**config.mk**
```make
export PLATFORM = ihp-sg13g2
export DESIGN_NAME = enum_state_sequencer
export DESIGN_NICKNAME = d
export VERILOG_FILES = /design/src/rtl/enum_state_sequencer.sv
export SDC_FILE = /design/constraint.sdc
export NUM_CORES = 1
export LEC_CHECK = 0
export BUFFER_PORTS_ARGS = -buffer_cell sg13g2_buf_2
export CAP_MARGIN = 15
export CORE_UTILIZATION = 55
export DETAILED_ROUTE_END_ITERATION = 12
export GPL_ROUTABILITY_DRIVEN = 0
export PLACE_DENSITY = 0.81
export SYNTH_ARGS = -nofsm -noshare
export SYNTH_HDL_FRONTEND = slang
export SYNTH_SLANG_ARGS = --single-unit
```
**constraint.sdc**
```tcl
create_clock -name clk -period 1.2 [get_ports clk]
set_input_delay 0.18 -clock clk [delete_from_list [all_inputs] [get_ports clk]]
set_output_delay 0.18 -clock clk [all_outputs]
set_load 0.005 [all_outputs]
```
**src/rtl/enum_state_sequencer.sv**
```systemverilog
// A->B->C->D->A sequencer with per-state dwell and a valid/ready event for every state entry.
// Define ENUM_SEQ_TRACE_EN to add simulation-only event tracing and sanity stops.
// state | meaning: VAL_A idle, waits for go | VAL_B/VAL_C/VAL_D dwell phases, advance on dwell expiry
module enum_state_sequencer #(
  parameter int DWELL_W = 4,
  parameter int CNT_W   = 8
) (
  input  logic               clk,
  input  logic               rst,
  input  logic               go,
  input  logic               abort,
  input  logic [DWELL_W-1:0] cfg_dwell,
  output logic [1:0]         state,
  output logic [1:0]         other,
  output logic               evt_valid,
  output logic [1:0]         evt_state,
  input  logic               evt_ready,
  output logic [CNT_W-1:0]   trans_cnt,
  output logic               busy
);

  typedef enum logic [1:0] {VAL_A, VAL_B, VAL_C, VAL_D} state_t;
  typedef enum logic [1:0] {VAL_X, VAL_Y, VAL_Z} other_state_t;

  state_t             state_q;
  state_t             evt_state_q;
  other_state_t       other_q;
  logic               evt_valid_q;
  logic               busy_q;
  logic [CNT_W-1:0]   trans_cnt_q;
  logic [DWELL_W-1:0] dwell_cnt;
  logic [DWELL_W-1:0] dwell_q;

  logic accept;
  logic dwell_done;
  logic can_adv;

  function automatic state_t succ(input state_t s);
    case (s)
      VAL_B:   succ = VAL_C;
      VAL_C:   succ = VAL_D;
      default: succ = VAL_A;
    endcase
  endfunction

  function automatic other_state_t other_of(input state_t s);
    case (s)
      VAL_A:   other_of = VAL_X;
      VAL_D:   other_of = VAL_Z;
      default: other_of = VAL_Y;
    endcase
  endfunction

  assign accept     = evt_valid_q && evt_ready;
  assign dwell_done = (dwell_cnt == dwell_q);
  // A pending event blocks the advance unless it is being accepted this very cycle.
  assign can_adv    = dwell_done && (!evt_valid_q || evt_ready);

  always_ff @(posedge clk) begin
    if (rst) begin
      state_q     <= VAL_A;
      other_q     <= VAL_X;
      evt_valid_q <= 1'b0;
      evt_state_q <= VAL_A;
      trans_cnt_q <= '0;
      busy_q      <= 1'b0;
      dwell_cnt   <= '0;
      dwell_q     <= '0;
    end else begin
      if (accept) trans_cnt_q <= trans_cnt_q + 1'b1;

      if (state_q == VAL_A) begin
        if (go && !abort) begin
          state_q     <= VAL_B;
          other_q     <= VAL_Y;
          busy_q      <= 1'b1;
          dwell_q     <= cfg_dwell;
          dwell_cnt   <= '0;
          evt_valid_q <= 1'b1;
          evt_state_q <= VAL_B;
        end else if (accept) begin
          evt_valid_q <= 1'b0;
        end
      end else if (abort) begin
        // Any pending event is overwritten; it is only counted if accepted this cycle.
        state_q     <= VAL_A;
        other_q     <= VAL_X;
        busy_q      <= 1'b0;
        dwell_cnt   <= '0;
        evt_valid_q <= 1'b1;
        evt_state_q <= VAL_A;
      end else if (can_adv) begin
        state_q     <= succ(state_q);
        other_q     <= other_of(succ(state_q));
        busy_q      <= (succ(state_q) != VAL_A);
        dwell_cnt   <= '0;
        evt_valid_q <= 1'b1;
        evt_state_q <= succ(state_q);
      end else begin
        if (!dwell_done) dwell_cnt <= dwell_cnt + 1'b1;
        if (accept) evt_valid_q <= 1'b0;
      end
    end
  end

  assign state     = state_q;
  assign other     = other_q;
  assign evt_valid = evt_valid_q;
  assign evt_state = evt_state_q;
  assign trans_cnt = trans_cnt_q;
  assign busy      = busy_q;

`ifdef ENUM_SEQ_TRACE_EN
  logic prev_valid;
  logic prev_excused;

  always_ff @(posedge clk) begin
    prev_valid   <= evt_valid_q;
    prev_excused <= rst || accept || (abort && state_q != VAL_A);
    if (!rst && accept) $write("[%0t] state=%s\n", $time, evt_state_q.name());
    if (other == 2'b11) $stop;
    if (prev_valid && !evt_valid_q && !prev_excused) $stop;
  end
`endif

endmodule

```
* After elaboration in Yosys (flattened, before gate mapping)
Index checks and enable logic that the tools add are counted. W data, S select, Z words.
Word-level totals: register bits after elaboration 22, input port bits 9, output and inout bits 16, logic and storage cells 54
Operators by class: add/subtract/negate cells 2, equal/unequal tests 6, multiplexer cells 26, reductions and logical operators 13
Operator list (number):
- $mux W2 | 10
- $mux W4 | 5
- $mux W1 | 9
- $add A8 B1 Y8 const B | 1
- $pmux W2 S2 | 2
- $reduce_and A2 Y1 | 3
- $add A4 B1 Y4 const B | 1
- $eq A2 B2 Y1 const B | 2
- $eq A4 B4 Y1 | 1
- $logic_not A2 Y1 | 2
- $ne A4 B2 Y1 const B | 1
- $logic_and A1 B1 Y1 | 3
- $reduce_bool A3 Y1 | 1
- $eq A2 B1 Y1 const B | 1
- $logic_not A1 Y1 | 2
- $ne A2 B1 Y1 const B | 1
- $reduce_bool A2 Y1 | 1
- $logic_or A1 B1 Y1 | 1

* Depth between registers and ports, before layout
Gate-level depths: netlist of the first run.
depth in word-level cells 12, mapped depth 6, depth with buffers taken out 4

* Worst setup path after synthesis of the first run
Ideal clock, no wire load.
path type reg2reg, start point register dwell_cnt[0], end point register busy_q (netlist: busy), setup time 0.118 ns, arrival time 0.863 ns, data required time 1.082 ns, path slack 0.219 ns, stages on the path, launching flop included 7, path buffers 2, clock period less this slack 0.981 ns, cell sequence dfrbpq_1 xnor2_1 and4_1 buf_8 a22oi_1 buf_4 mux2_1
Between the ends: longest elaborated chain between the ends 4
Ends and longest elaborated chain:
- start: declaration | RTL line 31 | logic [DWELL_W-1:0] dwell_cnt;
- start signal: assignment | RTL line 100 | if (!dwell_done) dwell_cnt <= dwell_cnt + 1'b1;
- $eq A4 B4 Y1 | RTL line 55 | assign dwell_done = (dwell_cnt == dwell_q);
- $logic_and A1 B1 Y1 | RTL line 57 | assign can_adv = dwell_done && (!evt_valid_q || evt_ready);
- $reduce_bool A3 Y1 (no source line)
- $reduce_and A2 Y1 (no source line)
- end signal: assignment | RTL line 95 | busy_q <= (succ(state_q) != VAL_A);
- end: declaration | RTL line 29 | logic busy_q;
Every way passes these cells. A chain may end at the register's enable or synchronous reset.

* Worst setup path in the final report of the first run
start point register dwell_cnt[2], end point register dwell_cnt[0]
Between the ends: longest elaborated chain between the ends 5, elaborated cells between the ends (all ways) 7, those cells by class eq/ne: 2; mux: 3; reduce/logical: 2
Ends and longest elaborated chain:
- $eq A4 B4 Y1 (*) | RTL line 55
- $logic_and A1 B1 Y1 | RTL line 57
- $mux W4 | RTL line 92 | end else if (can_adv) begin
- $mux W4 | RTL line 84 | end else if (abort) begin
- $mux W4 | RTL line 72 | if (state_q == VAL_A) begin
Mark *: on every way between the ends. The rest lies on a longest branch, timed or not.

==> results of run 1 <==
==> through the flow <==
step / hold WS [ns] / setup WS [ns]
2_1_floorplan: 0.286 / 0.219
3_3_place_gp: 0.296 / 0.0644
3_5_place_dp: 0.301 / 0.0437
4_1_cts: 0.144 / 0.0188
5_1_grt: 0.145 / 0.00262
6_report: 0.153 / 0.0871
==> critical path, stage by stage (launching register included) <==
cell	delay, ns
dfrbpq_1	0.23
xnor2_1	0.13
and4_2	0.25
buf_2	0.12
a21o_1	0.16
a221oi_1	0.10
==> worst paths after layout <==
path                                   start           end  slack [ns]  depth (start not counted)
worst min register to register    dwell_q[1]    dwell_q[1]        0.32                          2
worst max-delay path            dwell_cnt[2]  dwell_cnt[0]        0.09                          5
worst max register to register  dwell_cnt[2]  dwell_cnt[0]        0.09                          5
worst min-delay path            cfg_dwell[3]    dwell_q[3]        0.15                          3
==> power by group through the flow <==
stage	Combinational, mW	Clock (mW)	Sequential (mW)
after global placement	0.421	0	1.17
after global routing	0.548	0.280	1.16
after floorplan	0.358	0	1.16
after CTS	0.441	0.253	1.15
after detailed placement	0.439	0	1.17
final	0.499	0.251	1.16
==> cell usage after synthesis, types with 2 or more instances <==
cell type,n,area [sq um]
a221oi_1,4,58.1
xnor2_1,6,87.1
nand4_1,3,32.7
and2_1,3,27.2
nor2_1,8,58.1
or3_2,3,43.5
mux2_1,4,72.6
dfrbpq_1,22,1080
buf_1,4,29.0
a22oi_1,2,21.7
and4_1,2,29.0
nand2b_1,3,27.2
nand3_1,6,54.4
xor2_1,5,72.6
o21ai_1,9,81.6
nor3_1,2,18.1
buf_4,2,29.0
or2_1,4,36.3
nor2b_1,5,45.4
a21oi_1,9,81.6
nand2_1,9,65.3
inv_1,3,16.3
==> layout make-up <==
type,instances,area share [%]
clock buffer,5,1.73
clock inverter,2,0.415
inverter,3,0.623
multi-input combinational,94,38.1
sequential,22,41.2
tie,22,6.09
timing repair buffer,34,11.8
==> placed cells by master, fill, tap and decap left out, types with 3 or more instances in the layout <==
cell type | synthesis | routed
buf_1 | 4 | 8
buf_2 | 0 | 30
or2_1 | 4 | 4
nor2_1 | 8 | 8
nand2_1 | 9 | 9
tiehi | 1 | 22
or3_2 | 3 | 3
nand2b_1 | 3 | 3
and2_1 | 3 | 3
o21ai_1 | 9 | 9
inv_1 | 3 | 5
a221oi_1 | 4 | 4
xnor2_1 | 6 | 6
nor2b_1 | 5 | 5
dfrbpq_1 | 22 | 20
xor2_1 | 5 | 5
nand4_1 | 3 | 3
a21oi_1 | 9 | 9
nand3_1 | 6 | 6
mux2_1 | 4 | 4
==> kinds of logic after synthesis <==
kind of cell | count (synthesis) | synth area share (%)
other cells | 1 | 0.333
mux | 4 | 3.33
flops | 22 | 49.4
buf+inv | 10 | 4.49
xor+xnor | 11 | 7.32
compound gates | 25 | 11.7
simple gates | 54 | 23.4
==> sequential cells by signal, indices dropped and copies added (netlist names) <==
| name | cells |
|---|---|
| evt_valid | 1 |
| dwell_cnt | 4 |
| other | 2 |
| evt_state | 2 |
| trans_cnt | 8 |
| dwell_q | 4 |
| busy | 1 |
==> metal layers <==
| metal | GRT usage, % | up-vias | part of all wire, % |
|---|---|---|---|
| Metal2 | 16.4 | 454 | 55 |
| Metal3 | 8.82 | 28 | 41 |
| Metal5 | 0 | - | 0 |
| Metal1 | - | 541 | - |
| Metal4 | 0 | 0 | 3.8 |
==> repair_timing <==
action | CTS | global route
endpoints found under the setup margin | 0 | 9
hold endpoints to repair | 0 | 0
gates resized for setup | 0 | 3
setup buffers | 0 | 2
==> run metrics, run 1 <==
outcome finished, final reports clean; first-pass GRT wire length about 6.3 mm; Inserted Diodes 0; core area about 3800 sq um; # H-tree levels 2; leakage ~85 nW; WL/cell around 21 microns; Arr. time, crit path 1.19 ns; Port Buffers 24; Post-Layout Inst Area 2620 sq um; vias in the first global route between 1k and 1.5k; wire length on Metal2 around 2.1 mm; area delta synth->final 20.2%; register area share after synthesis 49.4%; num rows 16; detailed-route DRC error count 0; total CTS buffers 5; fin crit share 92.7%; combinational fraction of design power 26.2%; switching part of the total power 24.1%; VDD IR max ~0.0046 V; fin cells roughly 180; Final setup violation count 0; CP Launch Type flop; Slew @ Worst Pin ~0.22 ns; Total Wirelength around 3.9 mm; TritonCTS Sinks 22; clk_skew about 0.0073 ns; DR vias ~1k; unrepaired setup endpoints after global routing false; Worst-path clk slew roughly 0.070 ns; fin. max-slew vios 0; final hold viol count 0; Die X between 90 and 100 microns; Sw Pwr about 460 uW; CP Class reg2reg; Crit Path Max Fanout 6; Die Y-Extent between 90 and 100 microns; internal power 1.45 mW; Max-Cap Viols 0; CTS tree done; NumNets Final approximately 190; Period minus WS final approximately 1.1 ns; CTS max path bufs 2; Tapcell Cnt 0; Fmax 0.899 GHz; Worst-Skew Late Latency roughly 0.20 ns; pins over their fanout limit 0; CP Capture Type flop; placed cell area roughly 2500 sq um; total global routing overflow 0; Vias per Instance around 5.6; Register Area around 1100 sq um; syn avg cell area 17.2 sq um; largest net degree at the start of global routing 9; Placed Instances approximately 170; fraction of layout cells with a size suffix above 1 between 20% and 30%; DPL Wire Length 3.10 mm; Die ar. between 9000 and 10000 sq um; CTS Hold Bufs 0; Multi-input gate area roughly 1000 sq um; DR WL Metal4 approximately 150 microns; Yosys cell types 31; Final TNS setup 0 ns; Starting Density slightly below 60%; Ports 25; clock share of power 13.1%; post-route ant nets 0; Power Dens Cells 727 nW/um^2; Mapped Area 2180 sq um; Tot Pwr between 1.5 and 2 mW; routed wl Metal3 1.58 mm; relative slew slack roughly nine tenths; Synth warnings 1; starting DRC count in detailed routing 58; GRT Util Overall around 6.1%; fin util 69.5%; Primary FF master, synth dfrbpq_1; TritonRoute pass-1 iters 4; initial antenna violation count 0; Crit path required time around 1.3 ns; synthesized flop and latch total 22; root buf cell buf_2; Reg power frac between 60% and 70%; Hold/Removal Path Class in2reg; Layout fillers ~180; Synth Instances 127
(Power assumes the default switching activity.)
==> run 2, diff against run 1 <==
RECOVER_POWER = 50   (was unset)
==> run metrics, run 2 (synthesis results as in run 1) <==
FF-to-FF setup slack 0.08 ns; first-pass GRT wire length around 6.3 mm; VDD IR max between 0.007 and 0.008 V; CP Class reg2reg; TritonRoute pass-1 iters 4; CP Launch Type flop; Hold/Removal Path Class in2reg; Layout fillers around 190; Tot Pwr 1.89 mW; # H-tree levels 2; Post-Layout Inst Area about 2600 sq um; Final TNS setup 0 ns; starting DRC count in detailed routing 45; leading cell type in the layout, fill and taps excluded buf_1; Slew @ Worst Pin roughly 0.22 ns; root buf cell buf_2; total global routing overflow 0; Ports 25; GRT Util Overall 6.05%; Die ar. around 9600 sq um; max FFs per register 8; internal power about 1.4 mW; fin crit share between 90 and 100%; post-place setup slack 0.0437 ns; Port Buffers 24; fraction of layout cells with a size suffix above 1 13.2%; Vias per Instance between 5 and 6; worst setup path start dwell_cnt[2]; Sw Pwr between 400 and 500 uW; final hold viol count 0; initial antenna violation count 0; unrepaired setup endpoints after global routing false; Worst-Skew Late Latency 0.20 ns; relative slew slack 91.2%; Inserted Diodes 0; NumNets Final ~190; Power Dens Cells about 730 nW/um^2; Starting Density 57.8%; DPL Wire Length 3.10 mm; Crit Path Max Fanout 6; leakage about 84 nW; Die X 98.0 microns; Tapcell Cnt 0; num rows 16; switching part of the total power about a quarter; Total Wirelength roughly 3.9 mm; placed cell area 2530 sq um; Final setup violation count 0; Reg power frac 61.2%; WL/cell between 20 and 25 microns; TritonCTS Sinks 22; clock share of power between 10% and 20%; RR Startpoint dwell_cnt[2]; Arr. time, crit path roughly 1.2 ns; Crit path required time around 1.3 ns; combinational fraction of design power between 20% and 30%; worst reg2reg path depth 5; Setup crit end dwell_cnt[0]; fin util 68.7%; Fmax roughly 0.89 GHz; pins over their fanout limit 0; Max-Cap Viols 0; largest net degree at the start of global routing 9; detailed-route DRC error count 0; post-route ant nets 0; Period minus WS final around 1.1 ns; core area ~3800 sq um; CTS tree done; clk_skew between 0.007 and 0.008 ns; CTS max path bufs 2; commonest cells after routing, fill and taps aside 24 x buf_1, 22 x tiehi, 20 x dfrbpq_1, 14 x buf_2; Die Y-Extent 98.0 microns; total CTS buffers 5; CP Capture Type flop; vias in the first global route 1049; Worst-path clk slew approximately 0.07 ns; area delta synth->final 18.9%; DR vias 1010; outcome finished, final reports clean; worst setup margin between 0.07 and 0.08 ns; Critical R2R Capture dwell_cnt[0]; fin. max-slew vios 0
[run 2: cell count changes in the layout (fill, tap and decap cells not counted)]
| cell | before | now |
|---|---|---|
| buf_1 | 8 | 24 |
| buf_2 | 30 | 14 |
[run 2: layout make-up]
cell class | instances | area [sq um] | share of cell area, %
multi-input cells | 94 | 1000 | 38.6
clock buffers | 5 | 45.4 | 1.75
tie cells | 22 | 160 | 6.16
flip-flops and latches | 22 | 1080 | 41.7
clock inverters | 2 | 10.9 | 0.420
inverters | 3 | 16.3 | 0.630
repair buffers | 34 | 279 | 10.8
[run 2: worst min path at each step]
stage                       from  slack, ns         end  depth (start not counted)
global placement      dwell_q[1]       0.30  dwell_q[1]                          2
global route        cfg_dwell[3]       0.15  dwell_q[3]                          3
floorplan             dwell_q[0]       0.29  dwell_q[0]                          2
detailed placement    dwell_q[1]       0.30  dwell_q[1]                          2
finish              cfg_dwell[3]       0.15  dwell_q[3]                          3
CTS                 cfg_dwell[3]       0.14  dwell_q[3]                          3
[run 2: repair_timing]
action                     in CTS  in global routing
setup buffers                   0                  2
resized for setup               0                  3
setup endpoints to repair       0                  9
hold buffers                    0                  0
[run 2: layer usage]
metal,GRT usage [%],wire length [microns],vias to the layer above
Metal5,0,0,-
Metal3,8.82,1580,28
Metal1,-,-,542
Metal4,0,123,0
Metal2,16.4,2150,440
[run 2: per-stage QoR]
stage                     std cells  hold WS, ns
after floorplan                 148        0.286
after global placement          173        0.296
after detailed placement        173        0.301
after CTS                       180        0.144
after global routing            182        0.145
final                           182        0.153
[run 2: critical path, stage by stage (launching register included)]
cell	delay, ns
dfrbpq_1	0.24
xnor2_1	0.13
and4_2	0.25
buf_2	0.12
a21o_1	0.16
a221oi_1	0.11
[run 2: power by group through the flow]
stage                     sequential (mW)  clock (mW)  combinational (mW)
final                                1.16       0.251               0.482
after global routing                 1.16       0.280               0.533
after CTS                            1.15       0.253               0.441
after detailed placement             1.17           0               0.439
after global placement               1.17           0               0.421
after floorplan                      1.16           0               0.358
==> run 3, diff against run 2 <==
HOLD_SLACK_MARGIN = 0.15   (was unset)
clock period = 1.27 ns   (was 1.2 ns; I/O delays follow)
==> run metrics, run 3 (synthesis results as in run 1) <==
outcome finished, final reports clean; clock share of power 13.8%; Worst-path clk slew 0.07 ns; Arr. time, crit path 1.26 ns; WL/cell between 20 and 25 microns; CP Class reg2reg; Die ar. approximately 9600 sq um; critical path buffer and inverter count 0; relative slew slack ~88%; first-pass GRT wire length around 6.1 mm; root buf cell buf_2; Final TNS setup 0 ns; switching part of the total power between 20% and 30%; num rows 16; commonest cells after routing, fill and taps aside 22 x dfrbpq_1, 22 x tiehi, 22 x buf_1, 14 x buf_2; CP Launch Type flop; VDD IR max around 0.0074 V; Total Wirelength between 3 and 4 mm; Max-Cap Viols 0; DPL Wire Length 3.00 mm; DR vias 992; internal power approximately 1.3 mW; core area approximately 3800 sq um; max FFs per register 8; final hold viol count 0; unrepaired setup endpoints after global routing false; Sw Pwr around 410 uW; Starting Density 57.8%; CTS tree done; post-route ant nets 0; # H-tree levels 2; leakage about 82 nW; fraction of layout cells with a size suffix above 1 between 10% and 20%; Fmax a little under 0.9 GHz; largest net degree at the start of global routing 9; Inserted Diodes 0; Power Dens Cells between 600 and 700 nW/um^2; total global routing overflow 0; Period minus WS final 1.15 ns; Die Y-Extent 98.0 microns; pins over their fanout limit 0; CP Capture Type flop; area delta synth->final 18.4%; combinational fraction of design power a little under a quarter; TritonCTS Sinks 22; Tapcell Cnt 0; GRT Util Overall approximately 6%; Slew @ Worst Pin between 0.2 and 0.3 ns; fin. max-slew vios 0; Vias per Instance 5.48; TritonRoute pass-1 iters 4; Reg power frac a little over three fifths; Tot Pwr about 1.7 mW; Worst-Skew Late Latency between 0.2 and 0.25 ns; Hold/Removal Path Class in2reg; starting DRC count in detailed routing 41; Multi-input gate area about 1000 sq um; Layout fillers 200; clk_skew about 0.0063 ns; Ports 25; hold_ws ~0.17 ns; worst-path cell chain nor2_2, nand2_2, a22oi_1, mux2_1; total CTS buffers 5; NumNets Final between 150 and 200; slowest stage delay, CP 0.28 ns; setup bufs post-CTS 0; Crit path max-delay family simple AND/OR/NAND/NOR gates; Final setup violation count 0; fin crit share 90.9%; vias in the first global route around 1.0k; initial antenna violation count 0; Register Area ~1100 sq um; detailed-route DRC error count 0; CTS max path bufs 2; Die X slightly below 100 microns; Crit Path Max Fanout 7; Crit path required time around 1.4 ns; Slowest cell on crit path a22oi_1; Port Buffers 24
run 3: changes by cell type in the layout (fill, tap and decap cells not counted):
cell           delta
and4_1            +1
and4_2            -1
buf_1             -2
buf_8             -1
dfrbpq_1          +2
dfrbpq_2          -2
dlygate4sd3_1     +2
run 3: through the flow:
| stage | cells | cell area (sq um) | util, % | setup slack (ns) |
|---|---|---|---|---|
| after floorplan | 148 | 2330 | - | 0.289 |
| after global placement | 172 | 2520 | 66.8 | 0.113 |
| after detailed placement | 172 | 2520 | 66.8 | 0.0932 |
| after CTS | 179 | 2580 | 68.3 | 0.0724 |
| after global routing | 181 | 2580 | 68.4 | 0.0195 |
| final | 181 | 2580 | 68.4 | 0.115 |
run 3: area by class of cell:
type	instances	area share [%]
Timing Repair Buffer	33	10.6
Clock inverter	2	0.422
Inverter	3	0.632
Sequential cell	22	41.7
Tie cell	22	6.18
Multi-Input combinational cell	94	38.7
Clock buffer	5	1.76
run 3: what timing repair did:
action / in CTS / in global routing
hold buffers: 0 / 2
resized for setup: 0 / 1
hold endpoints to repair: 0 / 2
endpoints found under the setup margin: 0 / 4
run 3: final timing paths:
kind                      from    endpoint  slack [ns]  depth (start not counted)
setup / recovery  evt_state[0]        busy        0.12                          4
hold / removal    cfg_dwell[3]  dwell_q[3]        0.17                          3
hold reg to reg     dwell_q[1]  dwell_q[1]        0.32                          2
setup reg to reg  evt_state[0]        busy        0.12                          4
run 3: routing by layer:
| layer | global-route usage [%] | vias to the layer above | wire (microns) |
|---|---|---|---|
| Metal5 | 0 | - | 0 |
| Metal4 | 0.157 | 0 | 76 |
| Metal3 | 8.70 | 17 | 1500 |
| Metal2 | 16.1 | 432 | 2150 |
| Metal1 | - | 543 | - |
run 3: worst min-delay path, stage by stage:
cell,delay [ns]
buf_2,0.06
nand3_1,0.04
a21oi_1,0.05
run 3: power by group through the flow:
stage	Combinational, mW	Sequential [mW]	Clock (mW)
5_1_grt	0.448	1.10	0.274
6_report	0.399	1.09	0.238
4_1_cts	0.412	1.09	0.242
3_5_place_dp	0.409	1.11	0
3_3_place_gp	0.396	1.11	0
2_1_floorplan	0.338	1.10	0
